==> src/rtl/star_pkg.sv <==
// Shared encodings for the star motion sequencer: position sensor codes,
// one-hot motor drive codes and the sequencer state enumeration.
package star_pkg;

   localparam logic [1:0] GRILL_CLOSED  = 2'b00;
   localparam logic [1:0] GRILL_OPEN    = 2'b01;
   localparam logic [1:0] GRILL_INVALID = 2'b11;

   localparam logic [1:0] STAR_UP      = 2'b00;
   localparam logic [1:0] STAR_HIDDEN  = 2'b01;
   localparam logic [1:0] STAR_INVALID = 2'b11;

   localparam logic [3:0] MOTOR_STOP        = 4'b0000;
   localparam logic [3:0] MOTOR_GRILL_OPEN  = 4'b1000;
   localparam logic [3:0] MOTOR_GRILL_CLOSE = 4'b0100;
   localparam logic [3:0] MOTOR_STAR_HIDE   = 4'b0010;
   localparam logic [3:0] MOTOR_STAR_SHOW   = 4'b0001;

   typedef enum logic [2:0] {
      ST_IDLE,
      ST_OPEN_GRILL,
      ST_MOVE_STAR,
      ST_CLOSE_GRILL,
      ST_FAULT
   } seq_state_t;

endpackage

==> src/rtl/seq_step_timer.sv <==
// Per-step watchdog counter: cleared on state entry, counts cycles while a
// motion step runs, and flags the cycle in which the step reaches its limit.
module seq_step_timer #(
   parameter int TIMEOUT_CYCLES = 1000,
   parameter int CNT_W          = 16
) (
   input  logic i_clk,
   input  logic i_rst,
   input  logic i_clear,
   input  logic i_enable,
   output logic o_expired
);

   localparam logic [CNT_W-1:0] LIMIT = CNT_W'(TIMEOUT_CYCLES - 1);

   logic [CNT_W-1:0] count;

   // Saturating count so a long-held step can never wrap back to a small value.
   always_ff @(posedge i_clk) begin
      if (i_rst || i_clear) begin
         count <= '0;
      end else if (i_enable && (count != '1)) begin
         count <= count + 1'b1;
      end
   end

   assign o_expired = i_enable && (count >= LIMIT);

endmodule

==> src/rtl/star_motion_sequencer.sv <==
// Star/grill motion sequencer: open grill, move star, close grill, all one motor at a time.
// Defining STAR_SEQ_WATCHDOG_EN adds a per-step timeout that faults after TIMEOUT_CYCLES.
module star_motion_sequencer
   import star_pkg::*;
#(
   parameter int TIMEOUT_CYCLES = 1000,
   parameter int CNT_W          = 16
) (
   input  logic       i_clk,
   input  logic       i_rst,
   input  logic       i_cmd_hide,
   input  logic       i_cmd_show,
   input  logic       i_ack,
   input  logic [1:0] i_grill_pos,
   input  logic [1:0] i_star_pos,
   output logic [3:0] o_motor,
   output logic       o_busy,
   output logic       o_done,
   output logic       o_fault
);

   seq_state_t state, state_next;
   logic [1:0] target, target_next, cmd_target;
   logic [3:0] motor_next;
   logic       busy_next, done_next, fault_next;
   logic       pos_invalid;
   logic       timeout;

   if (TIMEOUT_CYCLES < 1 || TIMEOUT_CYCLES > (2 ** CNT_W) - 1) begin : g_timeout_range
      $error("TIMEOUT_CYCLES must lie in 1 .. 2**CNT_W-1");
   end

`ifdef STAR_SEQ_WATCHDOG_EN
   seq_step_timer #(
      .TIMEOUT_CYCLES(TIMEOUT_CYCLES),
      .CNT_W         (CNT_W)
   ) u_step_timer (
      .i_clk    (i_clk),
      .i_rst    (i_rst),
      .i_clear  (state_next != state),
      .i_enable (state inside {ST_OPEN_GRILL, ST_MOVE_STAR, ST_CLOSE_GRILL}),
      .o_expired(timeout)
   );
`else
   assign timeout = 1'b0;
`endif

   // Fault checks take priority over progress so a bad sensor never advances the sequence.
   always_comb begin
      state_next  = state;
      target_next = target;
      done_next   = 1'b0;
      cmd_target  = i_cmd_hide ? STAR_HIDDEN : STAR_UP;
      pos_invalid = (i_grill_pos == GRILL_INVALID) || (i_star_pos == STAR_INVALID);

      case (state)
         ST_IDLE: begin
            if (i_cmd_hide ^ i_cmd_show) begin
               target_next = cmd_target;
               if ((i_star_pos == cmd_target) && (i_grill_pos == GRILL_CLOSED)) begin
                  done_next = 1'b1;
               end else if (i_grill_pos == GRILL_OPEN) begin
                  state_next = ST_MOVE_STAR;
               end else begin
                  state_next = ST_OPEN_GRILL;
               end
            end
         end
         ST_OPEN_GRILL: begin
            if (pos_invalid || timeout) begin
               state_next = ST_FAULT;
            end else if (i_grill_pos == GRILL_OPEN) begin
               state_next = ST_MOVE_STAR;
            end
         end
         ST_MOVE_STAR: begin
            if (pos_invalid || timeout || (i_grill_pos != GRILL_OPEN)) begin
               state_next = ST_FAULT;
            end else if (i_star_pos == target) begin
               state_next = ST_CLOSE_GRILL;
            end
         end
         ST_CLOSE_GRILL: begin
            if (pos_invalid || timeout) begin
               state_next = ST_FAULT;
            end else if (i_grill_pos == GRILL_CLOSED) begin
               state_next = ST_IDLE;
               done_next  = 1'b1;
            end
         end
         ST_FAULT: begin
            if (i_ack) begin
               state_next = ST_IDLE;
            end
         end
         default: state_next = ST_IDLE;
      endcase

      // Any state change forces one stopped cycle before the next motor engages.
      motor_next = MOTOR_STOP;
      if (state_next == state) begin
         case (state)
            ST_OPEN_GRILL:  motor_next = MOTOR_GRILL_OPEN;
            ST_MOVE_STAR:   motor_next = (target == STAR_HIDDEN) ? MOTOR_STAR_HIDE : MOTOR_STAR_SHOW;
            ST_CLOSE_GRILL: motor_next = MOTOR_GRILL_CLOSE;
            default:        motor_next = MOTOR_STOP;
         endcase
      end

      busy_next  = state_next inside {ST_OPEN_GRILL, ST_MOVE_STAR, ST_CLOSE_GRILL};
      fault_next = (state_next == ST_FAULT);
   end

   always_ff @(posedge i_clk) begin
      if (i_rst) begin
         state   <= ST_IDLE;
         target  <= STAR_UP;
         o_motor <= MOTOR_STOP;
         o_busy  <= 1'b0;
         o_done  <= 1'b0;
         o_fault <= 1'b0;
      end else begin
         state   <= state_next;
         target  <= target_next;
         o_motor <= motor_next;
         o_busy  <= busy_next;
         o_done  <= done_next;
         o_fault <= fault_next;
      end
   end

endmodule

==> config.mk <==
export PLATFORM = ihp-sg13g2
export DESIGN_NAME = star_motion_sequencer
export DESIGN_NICKNAME = d
export VERILOG_FILES = /design/src/rtl/star_pkg.sv /design/src/rtl/seq_step_timer.sv /design/src/rtl/star_motion_sequencer.sv
export SDC_FILE = /design/constraint.sdc
export NUM_CORES = 1
export LEC_CHECK = 0
export BUFFER_PORTS_ARGS = -buffer_cell sg13g2_buf_1
export CAP_MARGIN = 40
export CORE_UTILIZATION = 25
export DETAILED_ROUTE_END_ITERATION = 10
export PLACE_DENSITY = 0.53
export RECOVER_POWER = 100
export SLEW_MARGIN = 10
export SYNTH_ARGS = -nofsm -noshare
export SYNTH_HDL_FRONTEND = slang
export SYNTH_SLANG_ARGS = --single-unit
==> constraint.sdc <==
create_clock -name i_clk -period 0.8 [get_ports i_clk]
set_input_delay 0.04 -clock i_clk [delete_from_list [all_inputs] [get_ports i_clk]]
set_output_delay 0.04 -clock i_clk [all_outputs]
set_load 0.02 [all_outputs]
## Word-level counts from Yosys, hierarchy flattened

Cells that the tools add are included.

| operators by class | value |
|---|---|
| equality and inequality tests | 16 |
| mux-type cells | 19 |
| bitwise gates (word level) | 2 |
| reductions and logical operators | 8 |

Operators by type and width:

| cell | number |
|---|---|
| 2-to-1 mux 3 bit | 9 |
| one-hot mux 3 bit (5 select lines) | 1 |
| equality test 3 x 2 -> 1 bit, second input constant | 4 |
| one-hot mux 4 bit (3 select lines) | 1 |
| equality test 3 x 1 -> 1 bit, second input constant | 2 |
| equality test 3 bit, second input constant | 2 |
| 2-to-1 mux 1 bit | 5 |
| equality test 2 x 1 -> 1 bit, second input constant | 2 |
| equality test 2 bit, second input constant | 2 |
| 2-to-1 mux 2 bit | 2 |
| equality test 3 bit | 1 |
| logical NOT 3 bit | 1 |
| nonzero test 3 bit | 1 |
| equality test 2 x 1 -> 1 bit | 1 |
| equality test 2 bit | 1 |
| logical NOT 2 bit | 1 |
| logical OR 1 bit | 2 |
| != test 2 x 1 -> 1 bit, second input constant | 1 |
| one-hot mux 1 bit (2 select lines) | 1 |
| AND reduction 2 bit | 1 |
| OR reduction 2 bit | 1 |
| logical AND 1 bit | 1 |
| NOT 1 bit | 1 |
| bitwise XOR 1 bit | 1 |

| word-level totals | value |
|---|---|
| register bits after elaboration | 12 |

## Longest topological paths before layout

Gate-level depths: netlist of the first run.

| depth | value |
|---|---|
| depth after elaboration | 9 |
| mapped depth | 5 |
| gate-level depth less buffers | 5 |

## Worst setup path before layout of the first run

OpenSTA, ideal clock, no wires.

| path | value |
|---|---|
| kind | reg2reg |
| from | reg state[1] |
| to | reg o_busy |
| setup time | 0.125 ns |
| arrival | 0.720 ns |
| slack | -0.045 ns |
| stages on the path, launching flop included | 6 |
| path buffers | 0 |
| clock period less this slack | 0.845 ns |
| cell sequence | dfrbpq_1 -> nor2b_2 -> nand2b_1 -> nor4_1 -> a221oi_1 -> a21oi_1 |

| between the ends | value |
|---|---|
| word-level cells in the longest chain between the ends | 5 |
| elaborated cells between the ends (all ways) | 19 |
| those cells by class | 7 x eq/ne; 10 x mux; 2 x reduce/logical |

Ends and longest elaborated chain:

| element | line | source |
|---|---|---|
| from (decl) | star_motion_sequencer.sv:22 | `seq_state_t state, state_next;` |
| from (signal assigned) | star_motion_sequencer.sv:123 | `state <= state_next;` |
| 2-to-1 mux 3 bit, on equally long branches (2 in a row) | n/a |  |
| one-hot mux 3 bit (5 select lines) (*) | star_motion_sequencer.sv:56 | `case (state)` |
| equality test 3 x 1 -> 1 bit or equality test 3 x 2 -> 1 bit (tied branches) | star_motion_sequencer.sv:110 | `busy_next = state_next inside {ST_OPEN_GRILL, ST_MOVE_STAR, ST_CLOSE_GRILL};` |
| nonzero test 3 bit (*) | star_motion_sequencer.sv:110 |  |
| to (signal assigned) | star_motion_sequencer.sv:126 | `o_busy <= busy_next;` |
| to (decl) | star_motion_sequencer.sv:17 | `output logic o_busy,` |

Mark *: on every way between the ends. The rest lies on a longest branch, timed or not.
A chain may end at the register's enable or synchronous reset.

## Final worst setup path of the first run

Ends and elaborated chain as after synthesis.

==> results.md, run 1 <==
* WP data arrival at roughly 0.91 ns
* Ys Warns at 1
* Synth cell count leaders: dfrbpq_1 (10), a21oi_1 (5), nor2_1 (5), o21ai_1 (5)
* Final std cells w/o fill at 110
* CTS Buf Count at 3
* FF-to-FF End: o_busy
* P_int at 0.869 mW
* Status: finished with violations
* Tcrit/Tclk final at 109%
* Clock Power Share at 16.4%
* Switch Pwr at 0.215 mW
* Via density per instance at ~5.2
* Root Buffer: buf_2
* Worst vdd ir at 3.87 mV
* Fmax at 1150 MHz
* Top_reg_cell synth: dfrbpq_1
* Startpoint types: flop
* Vias at between 500 and 600
* Maxcap violations at 0
* Overflow after GRT at 0
* Gpl congestion at 0.451
* Reg power frac at between 60 and 70%
* CP Cell Sequence: nor2b_2 > nand2b_1 > nor4_2 > a221oi_1 > a21oi_1
* Initial Util at 27.0%
* Max incr delay on CP at 0.23 ns
* Fin. Hold Viols at 0
* Clock-pin slew on the worst setup and hold paths at 0.06 ns
* Endpoints failing setup at 8
* Crit path from: state[1]
* Synthesized cell area at 1040 sq um
* CP Capture Type: flop
* Layout area overhead at 33.1%
* Routed Antenna Nets at 0
* Die width at 99.5 um
* Fin. max-slew vios at 0
* Vias in the first global route at 571
* Hold crit path type: in2reg
* Clock sink count at 10
* Distinct cells, synth at 24
* Crit-path max FO at 7
* Failing checks: setup timing
* Global-route wire length before repair at 3330 um
* Tap Count at 0
* Sequential share of the synthesized area at between 40% and 50%
* DRC violations left at 0
* TritonCTS clock tree: built
* Cell with the most instances after synthesis: dfrbpq_1
* Fraction of layout cells with a size suffix above 1 at 13.6%
* Setup ws final at -0.0683 ns
* Post-synthesis cell count at 64
* Crit path time final at 0.868 ns
* Final HPWL DP at 1630 um
* Placed cells at 105
* Pleak at 159 nW
* # rows at 16
* Number of synthesized register bits at 10
* Worst-skew pair later-pin latency at 0.16 ns
* DR pass1 iterations at 4
* Core area at just under 4000 sq um
* Antenna diodes at 0
* Clk buf depth at 2
* Worst slew pin tran at approximately 0.20 ns
* Die Area at between 9000 and 10,000 sq um
* IO Pins at 16
* Die Ht at approximately 100 um
* Mean Syn Cell Area at 16.3 sq um
* Synth area leader: dfrbpq_1
* Antenna violations before repair at 0
* CP required at 0.84 ns
* Power Total at roughly 1.1 mW
* Reg-to-reg startpoint: state[1]
* Initial drt markers at 45
* Logic pwr share at 17.3%
* Class of the most critical setup path: reg2reg
* Largest net degree at the start of global routing at 8
* R2R setup slack at -0.07 ns
* RSZ-0062 raised after global routing: yes
* Synth top area share at 47.0%
* Slew margin rel. at 92.0%
* Gr usage total at 3.28%
* Sw frac at about a fifth
* Leading post-synthesis cells by cell area: dfrbpq_1 (47%), a21oi_1 (4.4%), o21ai_1 (4.4%)
* Final #Nets at 121
* Clk_skew at roughly 0.0005 ns
* WL/cell at around 18 um
* Slowest-stage cell, CP: dfrbpq_2
* Pins over their fanout limit at 0
* Hold_buf cts at 0
* CTS H-tree lvls at 1
* Pwr dens at 782 nW/um^2
* CP endpoint: o_busy
* PortBufs at 15
* Worst R2R Path Depth at 5
* Sum of routed wire length over all layers at 2030 um
[metal layers]
layer	track usage, %	up-vias	wire, um	share of wire, %
Metal5	0	-	0	0
Metal4	0	0	60	3.0
Metal3	4.85	8	894	44
Metal2	8.74	252	1080	53
Metal1	-	315	-	-
[worst max-delay path, delay by kind of cell (launching register included)]
kind | cells | cell delay, ns
DFF | 1 | 0.23
and+or+nand+nor | 3 | 0.35
AOI/OAI and AO/OA | 2 | 0.18
[how the worst min path moves through the flow]
stage	endpoint	start	slack, ns	depth (start not counted)
after floorplan	o_busy	i_rst	0.09	1
after global placement	o_done	i_grill_pos[0]	0.26	2
after detailed placement	o_done	i_grill_pos[1]	0.27	2
after CTS	o_done	i_grill_pos[1]	0.08	2
after global routing	o_done	i_grill_pos[1]	0.08	2
final	o_done	i_grill_pos[1]	0.09	2
[registers in the layout, indices dropped and copies added, names as in the netlist]
register and cells:
o_done 1, o_busy 1, o_motor 4, target 1, o_fault 1, state 2
[kinds of logic after synthesis]
logic type      synth area share [%]
buf+inv                         4.36
other cells                    0.697
flops                           47.0
compound gates                  15.7
xor+xnor                        4.18
simple gates                    28.1
[stage by stage]
stage / hold WS, ns / utilization (%) / setup TNS [ns] / instance area, sq um / worst slack (ns)
after floorplan: 0.0927 / - / 0 / 1110 / 0.00637
after global routing: 0.0773 / 35.9 / -1.00 / 1390 / -0.165
after global placement: 0.256 / 34.4 / -0.266 / 1330 / -0.0886
final: 0.0909 / 35.9 / -0.289 / 1390 / -0.0683
after detailed placement: 0.266 / 34.4 / -0.277 / 1330 / -0.0627
after CTS: 0.0826 / 35.4 / -0.301 / 1370 / -0.0639
[timing repair]
action,4_1_cts,5_1_grt
resized for setup,3,1
pin swaps,1,2
endpoints found under the setup margin,10,10
setup buffers,0,2
[placed cells by master, fill, tap and decap left out, types with 2 or more instances in the layout]
master / instances
xor2_1: 3
a21o_1: 2
nor2_1: 5
dfrbpq_2: 2
tiehi: 10
nor4_1: 2
nor2b_2: 3
buf_2: 5
nor3_2: 2
dfrbpq_1: 8
a21oi_1: 5
buf_1: 33
o21ai_1: 5
nand2_1: 4
inv_1: 4
and2_1: 2
nand3b_1: 3
a22oi_1: 3
[final cells by class]
| cell class | instances | area [sq um] |
|---|---|---|
| Fill cell | 258 | 2470 |
| Multi-Input combinational cell | 48 | 513 |
| Sequential cell | 10 | 494 |
| Timing Repair Buffer | 35 | 258 |
| Tie cell | 10 | 72.6 |
| Clock buffer | 3 | 27.2 |
| Inverter | 4 | 21.8 |
[power groups by stage]
| stage | Clock [mW] | Sequential (mW) | Combinational (mW) |
|---|---|---|---|
| finish | 0.177 | 0.719 | 0.187 |
| global route | 0.214 | 0.718 | 0.209 |
| CTS | 0.192 | 0.718 | 0.177 |
| detailed placement | 0 | 0.731 | 0.170 |
| global placement | 0 | 0.730 | 0.172 |
| floorplan | 0 | 0.737 | 0.101 |
(Power assumes the default switching activity.)
==> inputs of run 2 (changes only) <==
--- a/config.mk
+++ b/config.mk
@@ -6,6 +6,8 @@
 export NUM_CORES = 1
 export LEC_CHECK = 0
+export ABC_AREA = 1
 export BUFFER_PORTS_ARGS = -buffer_cell sg13g2_buf_1
 export CAP_MARGIN = 40
+export CORE_ASPECT_RATIO = 1.1
 export CORE_UTILIZATION = 25
 export DETAILED_ROUTE_END_ITERATION = 10
==> constraint.sdc (replaced) <==
create_clock -name i_clk -period 0.8 [get_ports i_clk]
set_input_delay 0.04 -clock i_clk [delete_from_list [all_inputs] [get_ports i_clk]]
set_output_delay 0.04 -clock i_clk [all_outputs]
set_load 0.01 [all_outputs]
==> results.md, run 2 <==
* DR pass1 iterations at 4 (unchanged)
* Leading post-synthesis cells by cell area: dfrbpq_1 (44%), nor2_1 (9.2%), nand3_1 (7.4%)
* Tap Count at 0 (unchanged)
* Vias in the first global route at 659 (+15%)
* Failing checks: setup timing
* Biggest regs: o_motor x4, state x2
* Maxcap violations at 0 (unchanged)
* Fin. Hold Viols at 0 (unchanged)
* CP required at 0.83 ns (about the same)
* TritonCTS clock tree: built
* IO Pins at 16 (unchanged)
* Routed Antenna Nets at 0 (unchanged)
* Min-Delay Startpoint: i_cmd_hide
* Number of synthesized register bits at 10 (unchanged)
* Power Total at 1.17 mW (+7.7%)
* Final HPWL DP at 1930 um (+18%)
* Antenna diodes at 0 (unchanged)
* Clock-pin slew on the worst setup and hold paths at 0.06 ns (about the same)
* Vias at 661 (+15%)
* Worst slew pin tran at 0.180 ns (-0.0211 ns)
* Setup ws final at -0.273 ns (-0.205 ns)
* Setup_tns at -1.68 ns (-1.39 ns)
* WP data arrival at 1.10 ns (+0.19 ns)
* DRC violations left at 0 (unchanged)
* Worst R2R Path Depth at 7 (+2)
* Ys Warns at 1 (unchanged)
* Worst Hold Depth at 4 (+2)
* Largest Register: o_motor
* CTS H-tree lvls at 1 (unchanged)
* Initial drt markers at 74 (+64%)
* Pleak at 169 nW (+6.4%)
* Crit path from: state[0]
* Final #Nets at 149 (+23%)
* Most frequent cells in the layout: buf_1 (44), tiehi (10), nand3_1 (9)
* Mean Syn Cell Area at 13.8 sq um (-15%)
* # rows at 18 (+2)
* Hold_buf cts at 0 (unchanged)
* Clk buf depth at 2 (unchanged)
* PortBufs at 15 (unchanged)
* Final std cells w/o fill at 139 (+26%)
* Placed cells at 130 (+24%)
* R2R setup slack at -0.27 ns (-0.21 ns)
* Hold_ws at 0.172 ns (+0.0815 ns)
* Slew margin rel. at 92.8% (+0.84 points)
* Synth cell count leaders: nor2_1 (14), dfrbpq_1 (10), nand2_1 (9), nand3_1 (9), inv_1 (8)
* Status: finished with violations
* Fin. max-slew vios at 0 (unchanged)
* Root Buffer: buf_2
* CP Capture Type: flop
* Gr usage total at 3.36% (+0.088 points)
* Cell with the most instances after synthesis: nor2_1
* FF-to-FF End: o_motor[1]
* Max FFs per register at 4 (unchanged)
* Sum of routed wire length over all layers at 2380 um (+17%)
* Hold crit path type: in2reg
* Overflow after GRT at 0 (unchanged)
* Layout area overhead at 48.7%
* Hold Path End: target[0]
* Pwr dens at 711 nW/um^2 (-9.0%)
* WL/cell at 17.1 um (-7.4%)
* Crit path time final at 1.07 ns (+0.205 ns)
* Antenna violations before repair at 0 (unchanged)
* Largest net degree at the start of global routing at 7 (-1)
* Post-synthesis cell count at 80 (+25%)
* CTS Buf Count at 3 (unchanged)
* RSZ-0062 raised after global routing: yes
* Via density per instance at 4.76 (-9.0%)
* Worst-skew pair later-pin latency at 0.16 ns (about the same)
* Synthesized cell area at 1100 sq um (+5.9%)
* Global-route wire length before repair at 3730 um (+12%)
* Die Ht at 105 um (+5.1%)
* Startpoint types: flop
* Distinct cells, synth at 21 (-13%)
* Sequential share of the synthesized area at 44.4% (-2.6 points)
* Fmax at 932 MHz (-19%)
* Fraction of layout cells with a size suffix above 1 at 26.6% (+13 points)
* Crit-path max FO at 6 (-1)
* Die width at 98.3 um (-1.2%)
* Class of the most critical setup path: reg2reg
* Initial Util at 25.8% (-1.2 points)
* Synth area leader: dfrbpq_1
* Endpoints failing setup at 10 (+2)
* Clock sink count at 10 (unchanged)
* Final instance area at 1640 sq um (+18%)
* Gpl congestion at 0.470 (+4.2%)
* Core area at 4280 sq um (+11%)
* Tcrit/Tclk final at 134% (+26 points)
* Die Area at 10,300 sq um (+3.9%)
* Leading cell type in the layout, fill and taps excluded: buf_1
* Clk_skew at 0.00103 ns (+0.000533 ns)
* Top_reg_cell synth: dfrbpq_1
* Pins over their fanout limit at 0 (unchanged)
* Post-placement cell area at 1480 sq um (+11%)
* Worst vdd ir at 2.37 mV (-39%)
* Synth top area share at 44.4% (-2.6 points)
* Reg-to-reg startpoint: state[0]
==> run 2: final cells by class <==
type,instances,area (sq um)
fillers,294,2640
multi-input cells,59,608
flip-flops and latches,10,495
tie cells,10,72.6
inverters,10,70.8
clock buffers,4,34.5
repair buffers,46,359
==> run 2: worst max-delay path, stage by stage (launching register included) <==
cell and delay, ns:
dfrbpq_2 0.23, nand3_1 0.19, nor2_2 0.11, nor2_2 0.05
nand4_1 0.04, nand3_1 0.11, buf_4 0.12, nor3_1 0.09
==> run 2: cell families after synthesis <==
group           Yosys count  synth area share [%]
compound gates            3                  2.63
xor+xnor                  2                  2.63
buf+inv                  10                  5.92
flops                    10                  44.4
other cells               1                 0.658
simple gates             54                  43.8
==> run 2: what timing repair did <==
action	CTS	global route
setup endpoints to repair	10	10
resized for setup	7	15
gates cloned	0	0
pin swaps	6	10
hold endpoints to repair	0	0
setup buffers	4	3
==> run 2: layer usage <==
layer / global-route usage (%) / share of wire (%) / wire length, um / vias to the layer above
Metal1: - / - / - / 374
Metal2: 10.0 / 64 / 1520 / 277
Metal3: 4.18 / 35 / 825 / 10
Metal4: 0 / 1.5 / 36 / 0
Metal5: 0 / 0 / 0 / -
==> run 2: power breakdown <==
| group | total (mW) | internal [mW] | switching, mW |
|---|---|---|---|
| clock | 0.187 | 0.0884 | 0.0988 |
| sequential | 0.723 | 0.708 | 0.0151 |
| combinational | 0.256 | 0.119 | 0.138 |
| total | 1.17 | 0.915 | 0.252 |
==> run 2: worst max-delay path by stage <==
| stage | cells after the start | end | slack (ns) |
|---|---|---|---|
| global placement | 7 | o_motor[0] | -0.19 |
| global route | 6 | o_motor[2] | -0.34 |
| detailed placement | 7 | o_motor[2] | -0.24 |
| floorplan | 7 | o_motor[0] | -0.1 |
| CTS | 10 | o_motor[3] | -0.21 |
| finish | 7 | o_motor[1] | -0.27 |
==> run 2: metrics by stage <==
step,worst slack (ns),utilization (%)
2_1_floorplan,-0.0973,-
3_3_place_gp,-0.195,34.5
6_report,-0.273,38.3
5_1_grt,-0.342,38.3
3_5_place_dp,-0.245,34.5
4_1_cts,-0.211,36.7
